This design was run with a modified .lib file in place of the original IHP SG13G2 PDK's. Gate delays, capacitances and power were changed (see the excerpt below), so these are not the results of the original IHP SG13G2. The PDK's .lef, .gds and wire RC files are unchanged.

===== config.mk =====
export PLATFORM = ihp-sg13g2
export DESIGN_NAME = operand_capture_8b
export DESIGN_NICKNAME = d
export VERILOG_FILES = /design/src/rtl/operand_capture_8b_pkg.sv /design/src/rtl/operand_capture_8b_buffer.sv /design/src/rtl/operand_capture_8b.sv
export SDC_FILE = /design/constraint.sdc
export NUM_CORES = 1
export LEC_CHECK = 0
export ABC_CLOCK_PERIOD_IN_PS = 1300
export BUFFER_PORTS_ARGS = -buffer_cell sg13g2_buf_2
export CAP_MARGIN = 20
export CORE_ASPECT_RATIO = 1.5
export CORE_MARGIN = 20
export CORE_UTILIZATION = 40
export DETAILED_ROUTE_END_ITERATION = 6
export LIB_FILES = /design/modified/sg13g2_stdcell_typ_1p20V_25C.lib
export MAX_ROUTING_LAYER = Metal4
export PLACE_DENSITY = 0.64
export RECOVER_POWER = 25
export SLEW_MARGIN = 15
export SYNTH_ARGS = -nofsm -noshare
export SYNTH_HDL_FRONTEND = slang
export SYNTH_SLANG_ARGS = --single-unit

===== constraint.sdc =====
create_clock -name input_clock -period 1.3 [get_ports input_clock]
set_input_delay 0.13 -clock input_clock [delete_from_list [all_inputs] [get_ports input_clock]]
set_output_delay 0.13 -clock input_clock [all_outputs]
set_load 0.02 [all_outputs]

===== src/rtl/operand_capture_8b_pkg.sv =====
// Shared types for the operand capture stage: data width and the buffered
// entry record produced by the +carry adder.
package operand_capture_8b_pkg;

  localparam int WIDTH = 8;

  // Field order fixes the packed layout; total width is WIDTH + 4.
  typedef struct packed {
    logic [WIDTH-1:0] result;
    logic             carry;
    logic             zero;
    logic             negative;
    logic             inverted;
  } entry_t;

  localparam int ENTRY_W = $bits(entry_t);

  function automatic entry_t make_entry(input logic [WIDTH-1:0] data,
                                        input logic             carry_in,
                                        input logic             invert_tag);
    logic [WIDTH:0] sum;
    entry_t         e;
    sum        = {1'b0, data} + {{WIDTH{1'b0}}, carry_in};
    e.result   = sum[WIDTH-1:0];
    e.carry    = sum[WIDTH];
    e.zero     = (sum[WIDTH-1:0] == '0);
    e.negative = sum[WIDTH-1];
    e.inverted = invert_tag;
    return e;
  endfunction

endpackage


===== src/rtl/operand_capture_8b_buffer.sv =====
// Generic DEPTH-entry circular buffer. Occupancy (level_o) is the state:
// 0 = empty, DEPTH = full, anything between = partially filled.
module operand_capture_buffer #(
  parameter  int W     = 12,
  parameter  int DEPTH = 2,
  localparam int PTR_W = $clog2(DEPTH)
) (
  input  logic             clk_i,
  input  logic             rst_i,
  input  logic             push_i,
  input  logic             pop_i,
  input  logic [W-1:0]     wdata_i,
  output logic [W-1:0]     rdata_o,
  output logic [PTR_W:0]   level_o,
  output logic             full_o,
  output logic             empty_o
);

  logic [W-1:0]     mem_q [DEPTH];
  logic [PTR_W-1:0] wr_ptr_q, wr_ptr_d;
  logic [PTR_W-1:0] rd_ptr_q, rd_ptr_d;
  logic [PTR_W:0]   level_q, level_d;
  logic             push_ok, pop_ok;

  assign full_o  = (level_q == (PTR_W+1)'(DEPTH));
  assign empty_o = (level_q == '0);

  // Guard here too so a misbehaving parent can never overrun or underrun.
  assign push_ok = push_i && !full_o;
  assign pop_ok  = pop_i && !empty_o;

  always_comb begin
    wr_ptr_d = wr_ptr_q;
    rd_ptr_d = rd_ptr_q;
    level_d  = level_q;
    if (push_ok) wr_ptr_d = wr_ptr_q + PTR_W'(1);
    if (pop_ok)  rd_ptr_d = rd_ptr_q + PTR_W'(1);
    case ({push_ok, pop_ok})
      2'b10:   level_d = level_q + (PTR_W+1)'(1);
      2'b01:   level_d = level_q - (PTR_W+1)'(1);
      default: level_d = level_q;
    endcase
  end

  always_ff @(posedge clk_i or posedge rst_i) begin
    if (rst_i) begin
      wr_ptr_q <= '0;
      rd_ptr_q <= '0;
      level_q  <= '0;
      for (int i = 0; i < DEPTH; i++) mem_q[i] <= '0;
    end else begin
      wr_ptr_q <= wr_ptr_d;
      rd_ptr_q <= rd_ptr_d;
      level_q  <= level_d;
      if (push_ok) mem_q[wr_ptr_q] <= wdata_i;
    end
  end

  assign rdata_o = mem_q[rd_ptr_q];
  assign level_o = level_q;

endmodule


===== src/rtl/operand_capture_8b.sv =====
// Captures inverter output plus carry-in, completes the +1, and buffers
// result/flag entries for the downstream ALU stage.
module operand_capture_8b
  import operand_capture_8b_pkg::*;
#(
  parameter  int WIDTH = operand_capture_8b_pkg::WIDTH,
  parameter  int DEPTH = 2,
  localparam int PTR_W = $clog2(DEPTH)
) (
  input  logic             input_clock,
  input  logic             input_reset,
  input  logic [WIDTH-1:0] input_data,
  input  logic             input_invert,
  input  logic             input_carry,
  input  logic             input_valid,
  output logic             output_ready,
  output logic [WIDTH-1:0] output_result,
  output logic             output_carry,
  output logic             output_zero,
  output logic             output_negative,
  output logic             output_inverted,
  output logic             output_valid,
  input  logic             input_ready,
  output logic [PTR_W:0]   output_level
);

  // Handshake: a beat moves on a rising edge when valid && ready are both
  // high on that side; ready/valid here decode only from the stored level.
  entry_t push_entry;
  entry_t head_entry;
  logic   full;
  logic   empty;
  logic   push;
  logic   pop;

  assign push_entry = make_entry(input_data, input_carry, input_invert);

  assign output_ready = !full;
  assign output_valid = !empty;
  assign push         = input_valid && output_ready;
  assign pop          = output_valid && input_ready;

  operand_capture_buffer #(
    .W     (ENTRY_W),
    .DEPTH (DEPTH)
  ) u_buffer (
    .clk_i   (input_clock),
    .rst_i   (input_reset),
    .push_i  (push),
    .pop_i   (pop),
    .wdata_i (push_entry),
    .rdata_o (head_entry),
    .level_o (output_level),
    .full_o  (full),
    .empty_o (empty)
  );

  // Popped slots keep stale data, so the head is masked while empty.
  always_comb begin
    output_result   = '0;
    output_carry    = 1'b0;
    output_zero     = 1'b0;
    output_negative = 1'b0;
    output_inverted = 1'b0;
    if (output_valid) begin
      output_result   = head_entry.result;
      output_carry    = head_entry.carry;
      output_zero     = head_entry.zero;
      output_negative = head_entry.negative;
      output_inverted = head_entry.inverted;
    end
  end

endmodule


===== ihp-sg13g2_excerpts/config.mk =====
# Some lines of ihp-sg13g2/config.mk
# A value set with ?= is a default, which the design's own settings replace.
export DONT_USE_CELLS += \
sg13g2_lgcp_1 \
sg13g2_sighold \
sg13g2_slgcp_1 \
sg13g2_dfrbp_2
export IO_PLACER_V ?= Metal2
export IO_PLACER_H ?= Metal3
export MIN_ROUTING_LAYER    ?= Metal2
export MAX_ROUTING_LAYER    ?= Metal5

===== ihp-sg13g2_excerpts/tech.lef =====
# Some lines of ihp-sg13g2/lef/sg13g2_tech.lef
LAYER Metal2
  TYPE ROUTING ;
  DIRECTION VERTICAL ;
  PITCH 0.48 ;
  WIDTH 0.20 ;
END Metal2
LAYER Metal3
  TYPE ROUTING ;
  DIRECTION HORIZONTAL ;
  PITCH 0.42 ;
  WIDTH 0.20 ;
END Metal3
LAYER Metal4
  TYPE ROUTING ;
  DIRECTION VERTICAL ;
  PITCH 0.48 ;
  WIDTH 0.20 ;
END Metal4
LAYER Metal5
  TYPE ROUTING ;
  DIRECTION HORIZONTAL ;
  PITCH 0.42 ;
  WIDTH 0.20 ;
END Metal5
# Some lines of ihp-sg13g2/lef/sg13g2_stdcell.lef
SITE CoreSite
  CLASS CORE ;
  SIZE 0.48 BY 3.78 ;
END CoreSite

===== ihp-sg13g2_excerpts/setRC.tcl =====
# Some lines of ihp-sg13g2/setRC.tcl
# Resistance in kohm and capacitance in pF, per um of wire. Final timing uses extracted values instead.
set_layer_rc -layer Metal2 -resistance 2.53519E-03 -capacitance 1.69121E-04
set_layer_rc -layer Metal3 -resistance 1.54329E-03 -capacitance 1.82832E-04
set_layer_rc -layer Metal4 -resistance 6.31424E-04 -capacitance 1.66454E-04
set_layer_rc -layer Metal5 -resistance 6.84051E-04 -capacitance 8.57431E-05
set_wire_rc -signal -resistance 2.07259E-03 -capacitance 1.73072E-04
set_wire_rc -clock -resistance 2.48603E-03 -capacitance 1.44812E-04

===== ihp-sg13g2_excerpts/modified/cells.lib =====
/* modified .lib (not the original values) */
/* Excerpt of the modified library that the flow read. It holds, for a selection of cell families,
   the type with the most total area after synthesis (run 1). Some cells of the worst setup path
   after synthesis (run 1) are included. Some of that path's arcs have their delay table, with only
   the index points near the path's slews and loads. Of an arc's conditions, only those that set its
   delay on the path are kept. Further tables are examples, with their first few index points only.
   Other cells, attributes and tables are omitted. */
/* /design/modified/sg13g2_stdcell_typ_1p20V_25C.lib (modified) */
library (sg13g2_stdcell_typ_1p20V_25C) {
  delay_model : table_lookup;
  capacitive_load_unit (1,pf);
  leakage_power_unit : "1pW";
  time_unit : "1ns";
  voltage_unit : "1V";
  input_threshold_pct_fall : 50;
  input_threshold_pct_rise : 50;
  nom_voltage : 1.2;
  output_threshold_pct_fall : 50;
  output_threshold_pct_rise : 50;
  slew_lower_threshold_pct_fall : 20;
  slew_lower_threshold_pct_rise : 20;
  slew_upper_threshold_pct_fall : 80;
  slew_upper_threshold_pct_rise : 80;
  power_lut_template (POWER_7x7ds1) {
    variable_1 : input_transition_time;
    variable_2 : total_output_net_capacitance;
  }
  lu_table_template (TIMING_DELAY_7x7ds1) {
    variable_1 : input_net_transition;
    variable_2 : total_output_net_capacitance;
  }
  power_lut_template (passive_POWER_7x1ds1) {
    variable_1 : input_transition_time;
  }
  cell (sg13g2_a21oi_1) {
    area : 9.072;
    cell_leakage_power : 128.214;
    pin (Y) {
      direction : "output";
      function : "!((A1*A2)+B1)";
      timing () {
        related_pin : "B1";
        timing_sense : negative_unate;
        timing_type : combinational;
        when : "(A1 * !A2)";
        cell_rise (TIMING_DELAY_7x7ds1) {
          index_1 ("0.0186, 0.0966");
          index_2 ("0.001, 0.0234");
          values ( \
            "0.049562, 0.199228", \
            "0.0800511, 0.238693" \
          );
        }
      }
    }
    pin (A1) {
      direction : "input";
      capacitance : 0.0030742;
      rise_capacitance : 0.00304564;
      fall_capacitance : 0.00310276;
    }
    pin (A2) {
      direction : "input";
      capacitance : 0.00311048;
      rise_capacitance : 0.00315774;
      fall_capacitance : 0.00306322;
    }
    pin (B1) {
      direction : "input";
      capacitance : 0.00293586;
      rise_capacitance : 0.00300778;
      fall_capacitance : 0.00286395;
    }
  }
  cell (sg13g2_and2_1) {
    area : 9.072;
    cell_leakage_power : 88.0704;
    pin (X) {
      direction : "output";
      function : "(A*B)";
      timing () {
        related_pin : "A";
        timing_sense : positive_unate;
        timing_type : combinational;
        cell_rise (TIMING_DELAY_7x7ds1) {
          index_1 ("0.0186, 0.0966");
          index_2 ("0.001, 0.0234, 0.039");
          values ( \
            "0.0921535, 0.187764, 0.248511", \
            "0.136897, 0.233861, 0.294502" \
          );
        }
      }
    }
    pin (A) {
      direction : "input";
      capacitance : 0.00188149;
      rise_capacitance : 0.00188283;
      fall_capacitance : 0.00188015;
    }
    pin (B) {
      direction : "input";
      capacitance : 0.00187673;
      rise_capacitance : 0.00191623;
      fall_capacitance : 0.00183723;
    }
  }
  cell (sg13g2_buf_1) {
    area : 7.2576;
    cell_leakage_power : 69.4997;
    pin (X) {
      direction : "output";
      function : "A";
      timing () {
        related_pin : "A";
        timing_sense : positive_unate;
        timing_type : combinational;
        cell_rise (TIMING_DELAY_7x7ds1) {
          index_1 ("0.174, 0.3294, 0.6408");
          index_2 ("0.001, 0.0234");
          values ( \
            "0.103788, 0.170779", \
            "0.132908, 0.202704", \
            "0.172056, 0.249008" \
          );
        }
        cell_fall (TIMING_DELAY_7x7ds1) {
          index_1 ("0.0186, 0.0966, 0.174");
          index_2 ("0.0234, 0.039, 0.0648");
          values ( \
            "0.107891, 0.142774, 0.200168", \
            "0.142136, 0.177085, 0.234525", \
            "0.163464, 0.198522, 0.256115" \
          );
        }
      }
    }
    pin (A) {
      direction : "input";
      capacitance : 0.00192388;
      rise_capacitance : 0.00194882;
      fall_capacitance : 0.00189894;
    }
  }
  cell (sg13g2_dfrbpq_1) {
    area : 48.9888;
    cell_leakage_power : 449.254;
    pin (Q) {
      direction : "output";
      function : "IQ";
      timing () {
        related_pin : "CLK";
        timing_sense : non_unate;
        timing_type : rising_edge;
        cell_rise (TIMING_DELAY_7x7ds1) {
          index_1 ("0.0186, 0.0966");
          index_2 ("0.0234, 0.039");
          values ( \
            "0.206047, 0.246331", \
            "0.241523, 0.281915" \
          );
        }
      }
    }
    pin (CLK) {
      direction : "input";
      capacitance : 0.00285277;
      rise_capacitance : 0.00305843;
      fall_capacitance : 0.00261283;
      internal_power () {
        rise_power (passive_POWER_7x1ds1) {
          index_1 ("0.0186, 0.0966, 0.174");
          values ( \
            "0.0160179, 0.0154577, 0.015496" \
          );
        }
      }
    }
    pin (D) {
      direction : "input";
      capacitance : 0.00146221;
      rise_capacitance : 0.00145182;
      fall_capacitance : 0.00147261;
    }
    pin (RESET_B) {
      direction : "input";
      capacitance : 0.00523926;
      rise_capacitance : 0.00524949;
      fall_capacitance : 0.00523073;
    }
    ff (IQ,IQN) {
      clear : "RESET_B'";
      clocked_on : "CLK";
      next_state : "D";
    }
  }
  cell (sg13g2_inv_1) {
    area : 5.4432;
    cell_leakage_power : 68.0435;
    pin (Y) {
      direction : "output";
      function : "!(A)";
      timing () {
        related_pin : "A";
        timing_sense : negative_unate;
        timing_type : combinational;
        cell_rise (TIMING_DELAY_7x7ds1) {
          index_1 ("0.0186, 0.0966");
          index_2 ("0.001, 0.0234, 0.039");
          values ( \
            "0.0271454, 0.112064, 0.169141", \
            "0.0525801, 0.16814, 0.227491" \
          );
        }
      }
    }
    pin (A) {
      direction : "input";
      capacitance : 0.00212191;
      rise_capacitance : 0.00216021;
      fall_capacitance : 0.00208363;
    }
  }
  cell (sg13g2_mux2_1) {
    area : 18.144;
    cell_leakage_power : 187.218;
    pin (X) {
      direction : "output";
      function : "(!S*A0)+(S*A1)";
      timing () {
        related_pin : "A0";
        timing_sense : positive_unate;
        timing_type : combinational;
        cell_rise (TIMING_DELAY_7x7ds1) {
          index_1 ("0.0186, 0.0966, 0.174");
          index_2 ("0.001, 0.0234, 0.039");
          values ( \
            "0.0723191, 0.136964, 0.177597", \
            "0.104828, 0.169777, 0.210499", \
            "0.12695, 0.192716, 0.233569" \
          );
        }
      }
      internal_power () {
        related_pin : "S";
        rise_power (POWER_7x7ds1) {
          index_1 ("0.0186, 0.0966, 0.174");
          index_2 ("0.001, 0.0234, 0.039");
          values ( \
            "0.00971214, 0.0101194, 0.0101488", \
            "0.00961441, 0.010001, 0.0100635", \
            "0.00958103, 0.00989186, 0.00995777" \
          );
        }
      }
    }
    pin (A0) {
      direction : "input";
      capacitance : 0.00266933;
      rise_capacitance : 0.00271009;
      fall_capacitance : 0.00262856;
    }
    pin (A1) {
      direction : "input";
      capacitance : 0.00276923;
      rise_capacitance : 0.00280982;
      fall_capacitance : 0.00272863;
    }
    pin (S) {
      direction : "input";
      capacitance : 0.0048483;
      rise_capacitance : 0.00489273;
      fall_capacitance : 0.00480387;
    }
  }
  cell (sg13g2_nand2_1) {
    area : 7.2576;
    cell_leakage_power : 69.0588;
    pin (Y) {
      direction : "output";
      function : "!(A*B)";
      timing () {
        related_pin : "A";
        timing_sense : negative_unate;
        timing_type : combinational;
        cell_rise (TIMING_DELAY_7x7ds1) {
          index_1 ("0.0186, 0.0966");
          index_2 ("0.001, 0.0234");
          values ( \
            "0.0172657, 0.0660138", \
            "0.0332163, 0.0984299" \
          );
        }
      }
      internal_power () {
        related_pin : "B";
        rise_power (POWER_7x7ds1) {
          index_1 ("0.0186, 0.0966, 0.174");
          index_2 ("0.001, 0.0234, 0.039");
          values ( \
            "0.00164961, 0.00177438, 0.00175351", \
            "0.0015206, 0.00165926, 0.00166365", \
            "0.00161898, 0.00160711, 0.00163849" \
          );
        }
      }
    }
    pin (A) {
      direction : "input";
      capacitance : 0.00279935;
      rise_capacitance : 0.00283981;
      fall_capacitance : 0.00275889;
    }
    pin (B) {
      direction : "input";
      capacitance : 0.00288878;
      rise_capacitance : 0.00300315;
      fall_capacitance : 0.00277439;
    }
  }
  cell (sg13g2_nor2_1) {
    area : 7.2576;
    cell_leakage_power : 86.2404;
    pin (Y) {
      direction : "output";
      function : "!(A+B)";
      timing () {
        related_pin : "A";
        timing_sense : negative_unate;
        timing_type : combinational;
        cell_fall (TIMING_DELAY_7x7ds1) {
          index_1 ("0.0966, 0.174");
          index_2 ("0.001, 0.0234");
          values ( \
            "0.0684108, 0.163919", \
            "0.0884622, 0.210998" \
          );
        }
      }
    }
    pin (A) {
      direction : "input";
      capacitance : 0.00240214;
      rise_capacitance : 0.00237962;
      fall_capacitance : 0.00242465;
    }
    pin (B) {
      direction : "input";
      capacitance : 0.00230606;
      rise_capacitance : 0.00236429;
      fall_capacitance : 0.00224782;
    }
  }
  cell (sg13g2_o21ai_1) {
    area : 9.072;
    cell_leakage_power : 124.107;
    pin (Y) {
      direction : "output";
      function : "!((A1+A2)*B1)";
      timing () {
        related_pin : "A1";
        timing_sense : negative_unate;
        timing_type : combinational;
        cell_rise (TIMING_DELAY_7x7ds1) {
          index_1 ("0.0186, 0.0966, 0.174");
          index_2 ("0.001, 0.0234");
          values ( \
            "0.070852, 0.237045", \
            "0.101069, 0.271394", \
            "0.120717, 0.300791" \
          );
        }
      }
    }
    pin (A1) {
      direction : "input";
      capacitance : 0.00374242;
      rise_capacitance : 0.00384524;
      fall_capacitance : 0.0036396;
    }
    pin (A2) {
      direction : "input";
      capacitance : 0.00370807;
      rise_capacitance : 0.00391557;
      fall_capacitance : 0.00350056;
    }
    pin (B1) {
      direction : "input";
      capacitance : 0.00356269;
      rise_capacitance : 0.00366258;
      fall_capacitance : 0.0034628;
    }
  }
  cell (sg13g2_xnor2_1) {
    area : 14.5152;
    cell_leakage_power : 148.023;
    pin (Y) {
      direction : "output";
      function : "!(A^B)";
      timing () {
        related_pin : "A";
        timing_sense : non_unate;
        timing_type : combinational;
        cell_rise (TIMING_DELAY_7x7ds1) {
          index_1 ("0.0186, 0.0966");
          index_2 ("0.001, 0.0234");
          values ( \
            "0.0609236, 0.208785", \
            "0.0917703, 0.244813" \
          );
        }
      }
    }
    pin (A) {
      direction : "input";
      capacitance : 0.00601532;
      rise_capacitance : 0.00605083;
      fall_capacitance : 0.0059798;
    }
    pin (B) {
      direction : "input";
      capacitance : 0.00544449;
      rise_capacitance : 0.00546728;
      fall_capacitance : 0.0054217;
    }
  }
}

Results with the modified .lib:
Cells and area after synthesis (run 1), for the excerpt's cell types:

Instances and area
* dfrbpq_1: count 26, area of all instances 1273.7 µm²
* mux2_1: count 18, area of all instances 326.6 µm²
* nand2_1: count 21, area of all instances 152.4 µm²
* a21oi_1: count 15, area of all instances 136.1 µm²
* xnor2_1: count 9, area of all instances 130.6 µm²
* o21ai_1: count 5, area of all instances 45.4 µm²
* buf_1: count 4, area of all instances 29.0 µm²
* and2_1: count 3, area of all instances 27.2 µm²
* inv_1: count 4, area of all instances 21.8 µm²
* nor2_1: count 3, area of all instances 21.8 µm²
* other types (9): count 30, area of all instances 288.5 µm²
* all cells: count 138, area of all instances 2453.1 µm²

Cell delays on the worst setup path before layout (run 1):

OpenSTA, ideal clock, no wires.

* kind: reg2out
* launch clock arrival: 0.0000 ns

Arcs
* dfrbpq_1: pins CLK -> Q, edge in and out rise -> rise, input slew 0.0000 ns, fanout 7, output load 0.0365 pF, arc delay 0.2313 ns
* nor2_1: pins A -> Y, edge in and out rise -> fall, input slew 0.1446 ns, fanout 3, output load 0.0068 pF, arc delay 0.1101 ns
* buf_1: pins A -> X, edge in and out fall -> fall, input slew 0.0736 ns, fanout 10, output load 0.0286 pF, arc delay 0.1438 ns
* a21oi_1: pins B1 -> Y, edge in and out fall -> rise, input slew 0.0958 ns, fanout 2, output load 0.0220 pF, arc delay 0.2280 ns
* buf_1: pins A -> X, edge in and out rise -> rise, input slew 0.2333 ns, fanout 1, output load 0.0200 pF, arc delay 0.1726 ns

* data arrival time: 0.8858 ns
* required time: 1.1700 ns
* path slack: 0.2842 ns

Results with the modified .lib:
==> impl_metrics.csv, run 1 <==
group,metric,value,unit
placement,gp_congestion,0.650,
power,leakage,215,nW
yosys,ys_ff_latch,26,
clocking,cts_tree,"built",
power,peakVddDrop,9.78,mV
yosys,netlist_instances,138,
timing,fmax,924,MHz
timing,slew_headroom,0.910,
cells_and_area,utilization,0.499,
cells_and_area,fill_cells,360,
clocking,cts_hold_buffers,0,
cells_and_area,syn_to_final_growth,16.9,%
flow_run,maxCapViolCount,0,
yosys,yosys_warnings,1,
worst_setup_path,path_class,"reg -> out",
timing,fin_hold_ws,126,ps
hold_path,min_from,"input_invert",
timing,hold_violations,0,
worst_setup_path,path_max_fanout,8,
yosys,synth_top_flop_cell,"dfrbpq_1",
worst_setup_path,cp-end-kind,"output port",
route,initialDrtViolationCount,28,
yosys,yosysMostFrequentCell,"dfrbpq_1",
timing,setup_viol,0,
clocking,cts-root-buf,"buf_4",
timing,fin_tns_setup,0,ps
clocking,clk_latency,200,ps
status,outcome,"completed",
yosys,synthTopCellsByArea,"dfrbpq_1 (52%), mux2_1 (13%), nand2_1 (6.2%)",
worst_setup_path,cp.required,1170,ps
placement,place_inst,174,
yosys,syn_avg_cell_area,17.8,um^2
route,routed_wirelength,4.64,mm
power,internal_power,2.87,mW
worst_setup_path,start_kind,"flip-flop",
placement,postPlaceCellArea,2770,um^2
floorplanning,core,5750,um^2
cells_and_area,register_area,1270,um^2
route,vias,1051,
timing,fin_skew,2.49,ps
yosys,ys_seq_area_frac,0.519,
global_routing,overflow,0,
cells_and_area,n_antenna_cell,0,
worst_setup_path,arrival,950,ps
cells_and_area,multiInputGateArea,1100,um^2
global_routing,antenna_found_initial,0,
worst_setup_path,cp-startpoint,"u_buffer.level_o[0]$_DFFE_PP0P_",
global_routing,grt_pass1_wl,7.19,mm
clocking,ctsResizeCount,0,
global_routing,grt_usage,0.0676,
clocking,clockBufferDepth,2,
floorplanning,num_tap_cells,0,
route,postRouteAntennaNets,0,
global_routing,grt_max_degree,9,
timing,worst_pin_slew,226,ps
power,p_switching,0.768,mW
cells_and_area,postLayoutCellArea,2870,um^2
yosys,synth_common_cells,"dfrbpq_1 (26), nand2_1 (21), mux2_1 (18)",
placement,io_buffers,29,
worst_setup_path,timing.rr.start,"u_buffer.level_o[0]$_DFFE_PP0P_",
cells_and_area,drive_gt1_frac,0.210,
cells_and_area,nNetsFinal,195,
route,drc,0,
floorplanning,initial_core_util,0.427,
power,seqPwrFrac,0.643,
power,clkPwrFrac,0.102,
yosys,netlist-cell-type-count,19,
global_routing,first_global_vias,1140,
timing,finalWorstPathRequiredPeriod,1080,ps
route,viasPerCell,5.81,
power,switching_share,0.211,
clocking,clk_pin_slew_worst_paths,50,ps
hold_path,hold_class,"in -> reg",
floorplanning,rows,24,
route,firstDrtPassIters,4,
clocking,post-cts-setup-buffer-count,0,
floorplanning,die_h,136,um
timing,drv_slew,0,
yosys,syn_nets,152,
clocking,clock-sinks,26,
power,power_frac_comb,0.255,
yosys,netlist.area_leader.share,0.519,
timing,rsz0062_at_grt,"false",
clocking,cts_buffers,5,
power,powerDensity,1270,nW/um^2
route,routedWlPerCell,25.6,um
yosys,synth_top_area_cell,"dfrbpq_1",
placement,dp_hpwl,3.73,mm
yosys,netlist_area,2450,um^2
clocking,h-tree-depth,2,
floorplanning,die-area,14100,um^2
floorplanning,die_w,104,um
worst_setup_path,r2r_slack,280,ps
floorplanning,io_pins,30,
cells_and_area,final_cell_count_no_fill,181,
timing,drv_fanout,0,
timing,timing.final.crit_share,0.833,
power by group through the flow:
stage | registers (mW) | clock network [mW] | logic (mW)
2_1_floorplan | 2.31 | 0 | 0.650
3_3_place_gp | 2.35 | 0 | 0.915
3_5_place_dp | 2.36 | 0 | 0.942
4_1_cts | 2.34 | 0.380 | 0.951
5_1_grt | 2.37 | 0.408 | 1.02
6_report | 2.34 | 0.372 | 0.927
final timing paths:
check / end / cells past startpoint
max in group asynchronous: u_buffer.mem_q[7]$_DFFE_PP0P_ / 4
min reg2reg: u_buffer.mem_q[15]$_DFFE_PP0P_ / 2
min in group asynchronous: u_buffer.wr_ptr_q$_DFFE_PP0P_ / 2
max reg2reg: u_buffer.mem_q[20]$_DFFE_PP0P_ / 4
max: output_zero / 4
min: u_buffer.mem_q[12]$_DFFE_PP0P_ / 2
cells in the final DEF (no fill, tap or decap):
master	n
a21oi_1	15
and2_1	3
and4_1	1
buf_1	12
buf_2	31
buf_4	7
dfrbpq_1	26
inv_1	4
mux2_1	18
nand2_1	21
nand2b_1	13
nand3_1	5
nand4_1	2
nor2_1	3
nor2b_1	2
nor3_1	2
nor4_1	1
o21ai_1	5
xnor2_1	9
xor2_1	1
cell type report:
type,count,area share
clock buffer,7,0.0354
timing repair buffer,43,0.128
sequential,26,0.444
multi-input combinational,101,0.384
inverter,4,0.00759
flip-flops by register name (all words and copies together), names as in the netlist:
signal / cells
u_buffer.mem_q: 22
u_buffer.level_o: 2
u_buffer.rd_ptr_q: 1
u_buffer.wr_ptr_q: 1
kinds of logic (layout without fill, tap and decap cells):
group                     Yosys count  after routing  share of synthesized area
DFF                                26             26                      0.519
AOI/OAI and AO/OA                  20             20                     0.0740
and+or+nand+nor                    53             53                      0.183
xor gates and xnor gates           10             10                     0.0592
muxes                              18             18                      0.133
buffers and inverters              11             54                     0.0318
per-stage QoR:
stage                     power, mW  worst slack [ps]
final                          3.64               218
after global routing           3.79               124
after CTS                      3.67               187
after detailed placement       3.31               224
after global placement         3.27               275
after floorplan                2.96               284
critical path, cell delays in order (launching register included):
cell      delay, ps
dfrbpq_1        240
nor2_1           90
buf_1           170
a21oi_1         130
buf_2           130
routing by layer:
metal | wire [um] | vias up | track usage | part of all wire
Metal4 | 38 | 0 | 0 | 0.0082
Metal1 | - | 573 | - | -
Metal5 | 0 | - | - | 0
Metal3 | 2000 | 7 | 0.0707 | 0.43
Metal2 | 2600 | 471 | 0.131 | 0.56
Note: power is estimated with default switching activity, not from simulation.
==> run 2: changes to the inputs <==
- ABC_CLOCK_PERIOD_IN_PS: 1300 -> 1000
- clock period: 1.3 -> 1 ns (I/O delays scaled with it)
Results with the modified .lib:
==> run 2 against run 1 <==
  * Combinational power up 34%
  * Final cell count up 3.3%
  * Count of clock-buffer cells in the layout unchanged
  * Via count up 1.0%
  * Die area unchanged
  * Clock skew about the same
  * First-iteration DRC count up 89%
  * Sequential share of layout area down 0.92 points
  * Register-to-register slack worse by 200 ps
  * Wire length up 0.39%
  * Setup slack worse by 130 ps
  * Critical endpoint is now u_buffer.mem_q[5]$_DFFE_PP0P_
==> impl_metrics.csv, run 2 (synthesized netlist as in run 1, its figures left out) <==
group,metric,value,unit
route,routedWlPerCell,24.9,um
global_routing,grt_pass1_wl,7.12,mm
timing,fin_tns_setup,0,ps
worst_setup_path,arrival,1000,ps
floorplanning,num_tap_cells,0,
placement,gp_congestion,0.648,
floorplanning,die-area,14100,um^2
cells_and_area,regMostFlops,"u_buffer.mem_q",
worst_setup_path,cp-end-kind,"flip-flop",
power,p_switching,0.989,mW
placement,place_inst,180,
route,vias,1062,
cells_and_area,final_cell_mix,"buf_2 (34), dfrbpq_1 (24), nand2_1 (21)",
timing,rsz0062_at_grt,"false",
clocking,clk_pin_slew_worst_paths,50,ps
route,postRouteAntennaNets,0,
clocking,cts_buffers,5,
timing,timing.final.crit_share,0.916,
cells_and_area,fill_cells,355,
clocking,clockBufferDepth,2,
cells_and_area,syn_to_final_growth,19.7,%
clocking,cts_tree,"built",
global_routing,overflow,0,
power,leakage,211,nW
floorplanning,die_h,136,um
route,firstDrtPassIters,3,
cells_and_area,drive_gt1_frac,0.246,
clocking,ctsResizeCount,1,
power,clkPwrFrac,0.099,
power,powerDensity,1620,nW/um^2
placement,dp_hpwl,3.80,mm
global_routing,antenna_found_initial,0,
floorplanning,die_w,104,um
hold_path,hold_class,"in -> reg",
status,outcome,"completed",
placement,io_buffers,29,
route,routed_wirelength,4.66,mm
power,peakVddDrop,11.8,mV
timing,drv_fanout,0,
power,power_frac_comb,0.261,
floorplanning,initial_core_util,0.427,
timing,hold_violations,0,
timing,worst_pin_slew,233,ps
timing,fmax,1090,MHz
cells_and_area,final_cell_count_no_fill,187,
floorplanning,io_pins,30,
cells_and_area,largest_reg_flops,22,
hold_path,hold_path_depth,2,
timing,slew_headroom,0.907,
cells_and_area,final_common_cell,"buf_2",
power,internal_power,3.76,mW
timing,drv_slew,0,
worst_setup_path,cp.required,1080,ps
clocking,cts-root-buf,"buf_4",
route,drc,0,
floorplanning,rows,24,
power,seqPwrFrac,0.640,
worst_setup_path,r2r_cells,4,
route,initialDrtViolationCount,53,
worst_setup_path,path_class,"reg -> reg",
timing,finalWorstPathRequiredPeriod,916,ps
worst_setup_path,start_kind,"flip-flop",
cells_and_area,nNetsFinal,201,
flow_run,maxCapViolCount,0,
clocking,h-tree-depth,2,
floorplanning,core,5750,um^2
clocking,post-cts-setup-buffer-count,0,
global_routing,grt_max_degree,9,
timing,fin_skew,2.17,ps
route,viasPerCell,5.68,
global_routing,grt_usage,0.0667,
clocking,cts_hold_buffers,0,
worst_setup_path,path_max_fanout,8,
cells_and_area,n_antenna_cell,0,
clocking,clock-sinks,26,
timing,setup_viol,0,
global_routing,first_global_vias,1137,
power,switching_share,0.208,
clocking,clk_latency,190,ps
run 2: cell count changes in the layout (fill, tap and decap cells not counted), moves of 2 or more:
cell | previous run | this run
buf_2 | 31 | 34
dfrbpq_2 | 0 | 2
buf_1 | 12 | 14
dfrbpq_1 | 26 | 24
run 2: power groups by stage:
stage | combinational, mW | sequential, mW | clock (mW)
after floorplan | 0.845 | 3.01 | 0
after global placement | 1.20 | 3.05 | 0
after detailed placement | 1.23 | 3.06 | 0
after CTS | 1.24 | 3.04 | 0.483
after global routing | 1.36 | 3.08 | 0.518
final | 1.24 | 3.04 | 0.468
run 2: layout make-up:
| class | count | area (um^2) | share of cell area |
|---|---|---|---|
| Clock buffer | 7 | 102 | 0.0346 |
| Inverter | 4 | 21.8 | 0.00742 |
| Multi-Input combinational cell | 101 | 1110 | 0.378 |
| Sequential cell | 26 | 1280 | 0.435 |
| Timing Repair Buffer | 49 | 425 | 0.145 |
run 2: per-layer routing:
metal	wire length, um	vias to the layer above	GRT usage	share of wire
Metal1	-	585	-	-
Metal2	2710	473	0.128	0.58
Metal3	1940	4	0.0702	0.42
Metal4	7	0	0	0.0015
Metal5	0	-	-	0
run 2: path summary, 6_finish.rpt:
check	endpoint	from	slack, ps
setup reg to reg	u_buffer.mem_q[5]$_DFFE_PP0P_	u_buffer.level_o[1]$_DFFE_PP0P_	80
hold / removal	u_buffer.mem_q[0]$_DFFE_PP0P_	input_invert	100
min in group asynchronous	u_buffer.mem_q[0]$_DFFE_PP0P_	input_reset	250
hold reg to reg	u_buffer.mem_q[4]$_DFFE_PP0P_	u_buffer.mem_q[4]$_DFFE_PP0P_	270
setup / recovery	u_buffer.mem_q[5]$_DFFE_PP0P_	u_buffer.level_o[1]$_DFFE_PP0P_	80
max in group asynchronous	u_buffer.mem_q[8]$_DFFE_PP0P_	input_reset	370
run 2: worst max-delay path, stage by stage, from the launching register on:
cell and delay [ps]:
dfrbpq_1 220, nand2b_1 120, nand3_1 60, buf_1 220, mux2_1 200
run 2: metrics by stage:
step / instance area (um^2) / setup slack, ps / hold slack, ps / total power [mW] / utilization
after detailed placement: 2810 / 4.06 / 257 / 4.29 / 0.490
after global placement: 2810 / 31.1 / 252 / 4.25 / 0.490
final: 2940 / 83.5 / 96.5 / 4.75 / 0.511
after floorplan: 2450 / 14.2 / 182 / 3.85 / -
after global routing: 2940 / 16.4 / 94.5 / 4.95 / 0.511
after CTS: 2920 / 6.98 / 90.4 / 4.76 / 0.508
==> run 3: changes to the inputs <==
- ABC_CLOCK_PERIOD_IN_PS: 1000 -> 1200
- clock period: 1 -> 1.2 ns (I/O delays scaled with it)
Results with the modified .lib:
==> run 3 against run 2 <==
  * Clock power shrank 16%
  * Non-clock buffer count shrank 6
  * Core utilization shrank 1.2 points
  * Clock skew shrank 0.68 ps
  * Largest cell class unchanged
  * Critical path type is now reg -> out
  * Die area is the same
==> impl_metrics.csv, run 3 (synthesized netlist as in run 1, its figures left out) <==
group,metric,value,unit
timing,hold_violations,0,
route,routed_wirelength,4.46,mm
route,vias,1077,
global_routing,antenna_found_initial,0,
floorplanning,die_w,104,um
worst_setup_path,arrival,950,ps
timing,rsz0062_at_grt,"false",
cells_and_area,syn_to_final_growth,16.8,%
power,leakage,219,nW
clocking,h-tree-depth,2,
clocking,clock-sinks,26,
power,power_frac_comb,0.255,
clocking,post-cts-setup-buffer-count,0,
clocking,clk_latency,190,ps
route,initialDrtViolationCount,42,
cells_and_area,n_antenna_cell,0,
timing,drv_slew,0,
clocking,ctsResizeCount,0,
power,seqPwrFrac,0.644,
cells_and_area,nNetsFinal,195,
power,internal_power,3.10,mW
power,switching_share,0.207,
timing,fin_skew,1.49,ps
clocking,clockBufferDepth,2,
clocking,cts_hold_buffers,0,
floorplanning,num_tap_cells,0,
global_routing,grt_max_degree,9,
placement,place_inst,174,
cells_and_area,regMostFlops,"u_buffer.mem_q",
worst_setup_path,start_kind,"flip-flop",
floorplanning,die-area,14100,um^2
worst_setup_path,cp.required,1080,ps
floorplanning,io_pins,30,
global_routing,overflow,0,
placement,dp_hpwl,3.64,mm
clocking,cts_buffers,5,
worst_setup_path,cp-end-kind,"output port",
timing,setup_viol,0,
floorplanning,core,5750,um^2
route,drc,0,
placement,io_buffers,29,
worst_setup_path,r2r_cells,4,
global_routing,grt_usage,0.0633,
clocking,cts-root-buf,"buf_4",
global_routing,grt_pass1_wl,6.87,mm
floorplanning,rows,24,
power,clkPwrFrac,0.100,
flow_run,maxCapViolCount,0,
timing,drv_fanout,0,
cells_and_area,final_cell_count_no_fill,181,
timing,slew_headroom,0.920,
clocking,cts_tree,"built",
floorplanning,die_h,136,um
route,routedWlPerCell,24.7,um
route,viasPerCell,5.95,
floorplanning,initial_core_util,0.427,
power,p_switching,0.810,mW
route,postRouteAntennaNets,0,
timing,finalWorstPathRequiredPeriod,1070,ps
timing,fmax,936,MHz
cells_and_area,final_common_cell,"buf_2",
hold_path,hold_class,"in -> reg",
timing,fin_tns_setup,0,ps
cells_and_area,final_cell_mix,"buf_2 (30), dfrbpq_1 (26), nand2_1 (21)",
cells_and_area,largest_reg_flops,22,
hold_path,hold_path_depth,2,
placement,gp_congestion,0.646,
status,outcome,"completed",
cells_and_area,drive_gt1_frac,0.204,
power,peakVddDrop,22.1,mV
timing,fin_hold_ws,118,ps
global_routing,first_global_vias,1107,
power,power.total,3.91,mW
timing,worst_pin_slew,201,ps
power,powerDensity,1370,nW/um^2
route,firstDrtPassIters,4,
worst_setup_path,path_class,"reg -> out",
worst_setup_path,path_max_fanout,8,
clocking,clk_pin_slew_worst_paths,50,ps
timing,timing.final.crit_share,0.890,
run 3: cell count changes in the layout (fill, tap and decap cells not counted), sizes merged:
cell	before	now
buf	56	50
run 3: critical path, stage by stage, from the launching register on:
cell and delay, ps:
dfrbpq_1 230, nor2_1 90, buf_1 180, a21oi_1 130
buf_2 130
run 3: cell type report:
| class | count | area (um^2) |
|---|---|---|
| Inverter | 4 | 21.8 |
| Multi-Input combinational cell | 101 | 1100 |
| Sequential cell | 26 | 1270 |
| Timing Repair Buffer | 43 | 367 |
| Fill cell | 346 | 2880 |
| Clock buffer | 7 | 102 |
run 3: power by group through the flow:
stage          Clock (mW)  Sequential (mW)  Combinational (mW)
2_1_floorplan           0             2.51               0.704
3_5_place_dp            0             2.55                1.02
3_3_place_gp            0             2.54               0.995
6_report            0.393             2.52               0.998
4_1_cts             0.404             2.52                1.02
5_1_grt             0.433             2.55                1.10
run 3: metrics by stage:
stage / cell area, um^2 / utilization / setup WS, ps
after CTS: 2870 / 0.499 / 110
after detailed placement: 2770 / 0.481 / 171
after global routing: 2860 / 0.498 / 50.9
final: 2860 / 0.498 / 132
after floorplan: 2450 / - / 194
after global placement: 2770 / 0.481 / 203
run 3: routing by layer:
layer | GRT usage | wire length [um] | vias up
Metal4 | 0 | 51 | 0
Metal2 | 0.122 | 2480 | 490
Metal3 | 0.0669 | 1930 | 16
Metal1 | - | - | 571
Metal5 | - | 0 | -
run 3: path summary, 6_finish.rpt:
path	start	to	slack (ps)
max	u_buffer.level_o[0]$_DFFE_PP0P_	output_zero	130
min	input_ready	u_buffer.level_o[1]$_DFFE_PP0P_	120
max reg2reg	u_buffer.level_o[0]$_DFFE_PP0P_	u_buffer.mem_q[17]$_DFFE_PP0P_	220
min reg2reg	u_buffer.mem_q[4]$_DFFE_PP0P_	u_buffer.mem_q[4]$_DFFE_PP0P_	270
max in group asynchronous	input_reset	u_buffer.mem_q[13]$_DFFE_PP0P_	540
min in group asynchronous	input_reset	u_buffer.level_o[1]$_DFFE_PP0P_	280
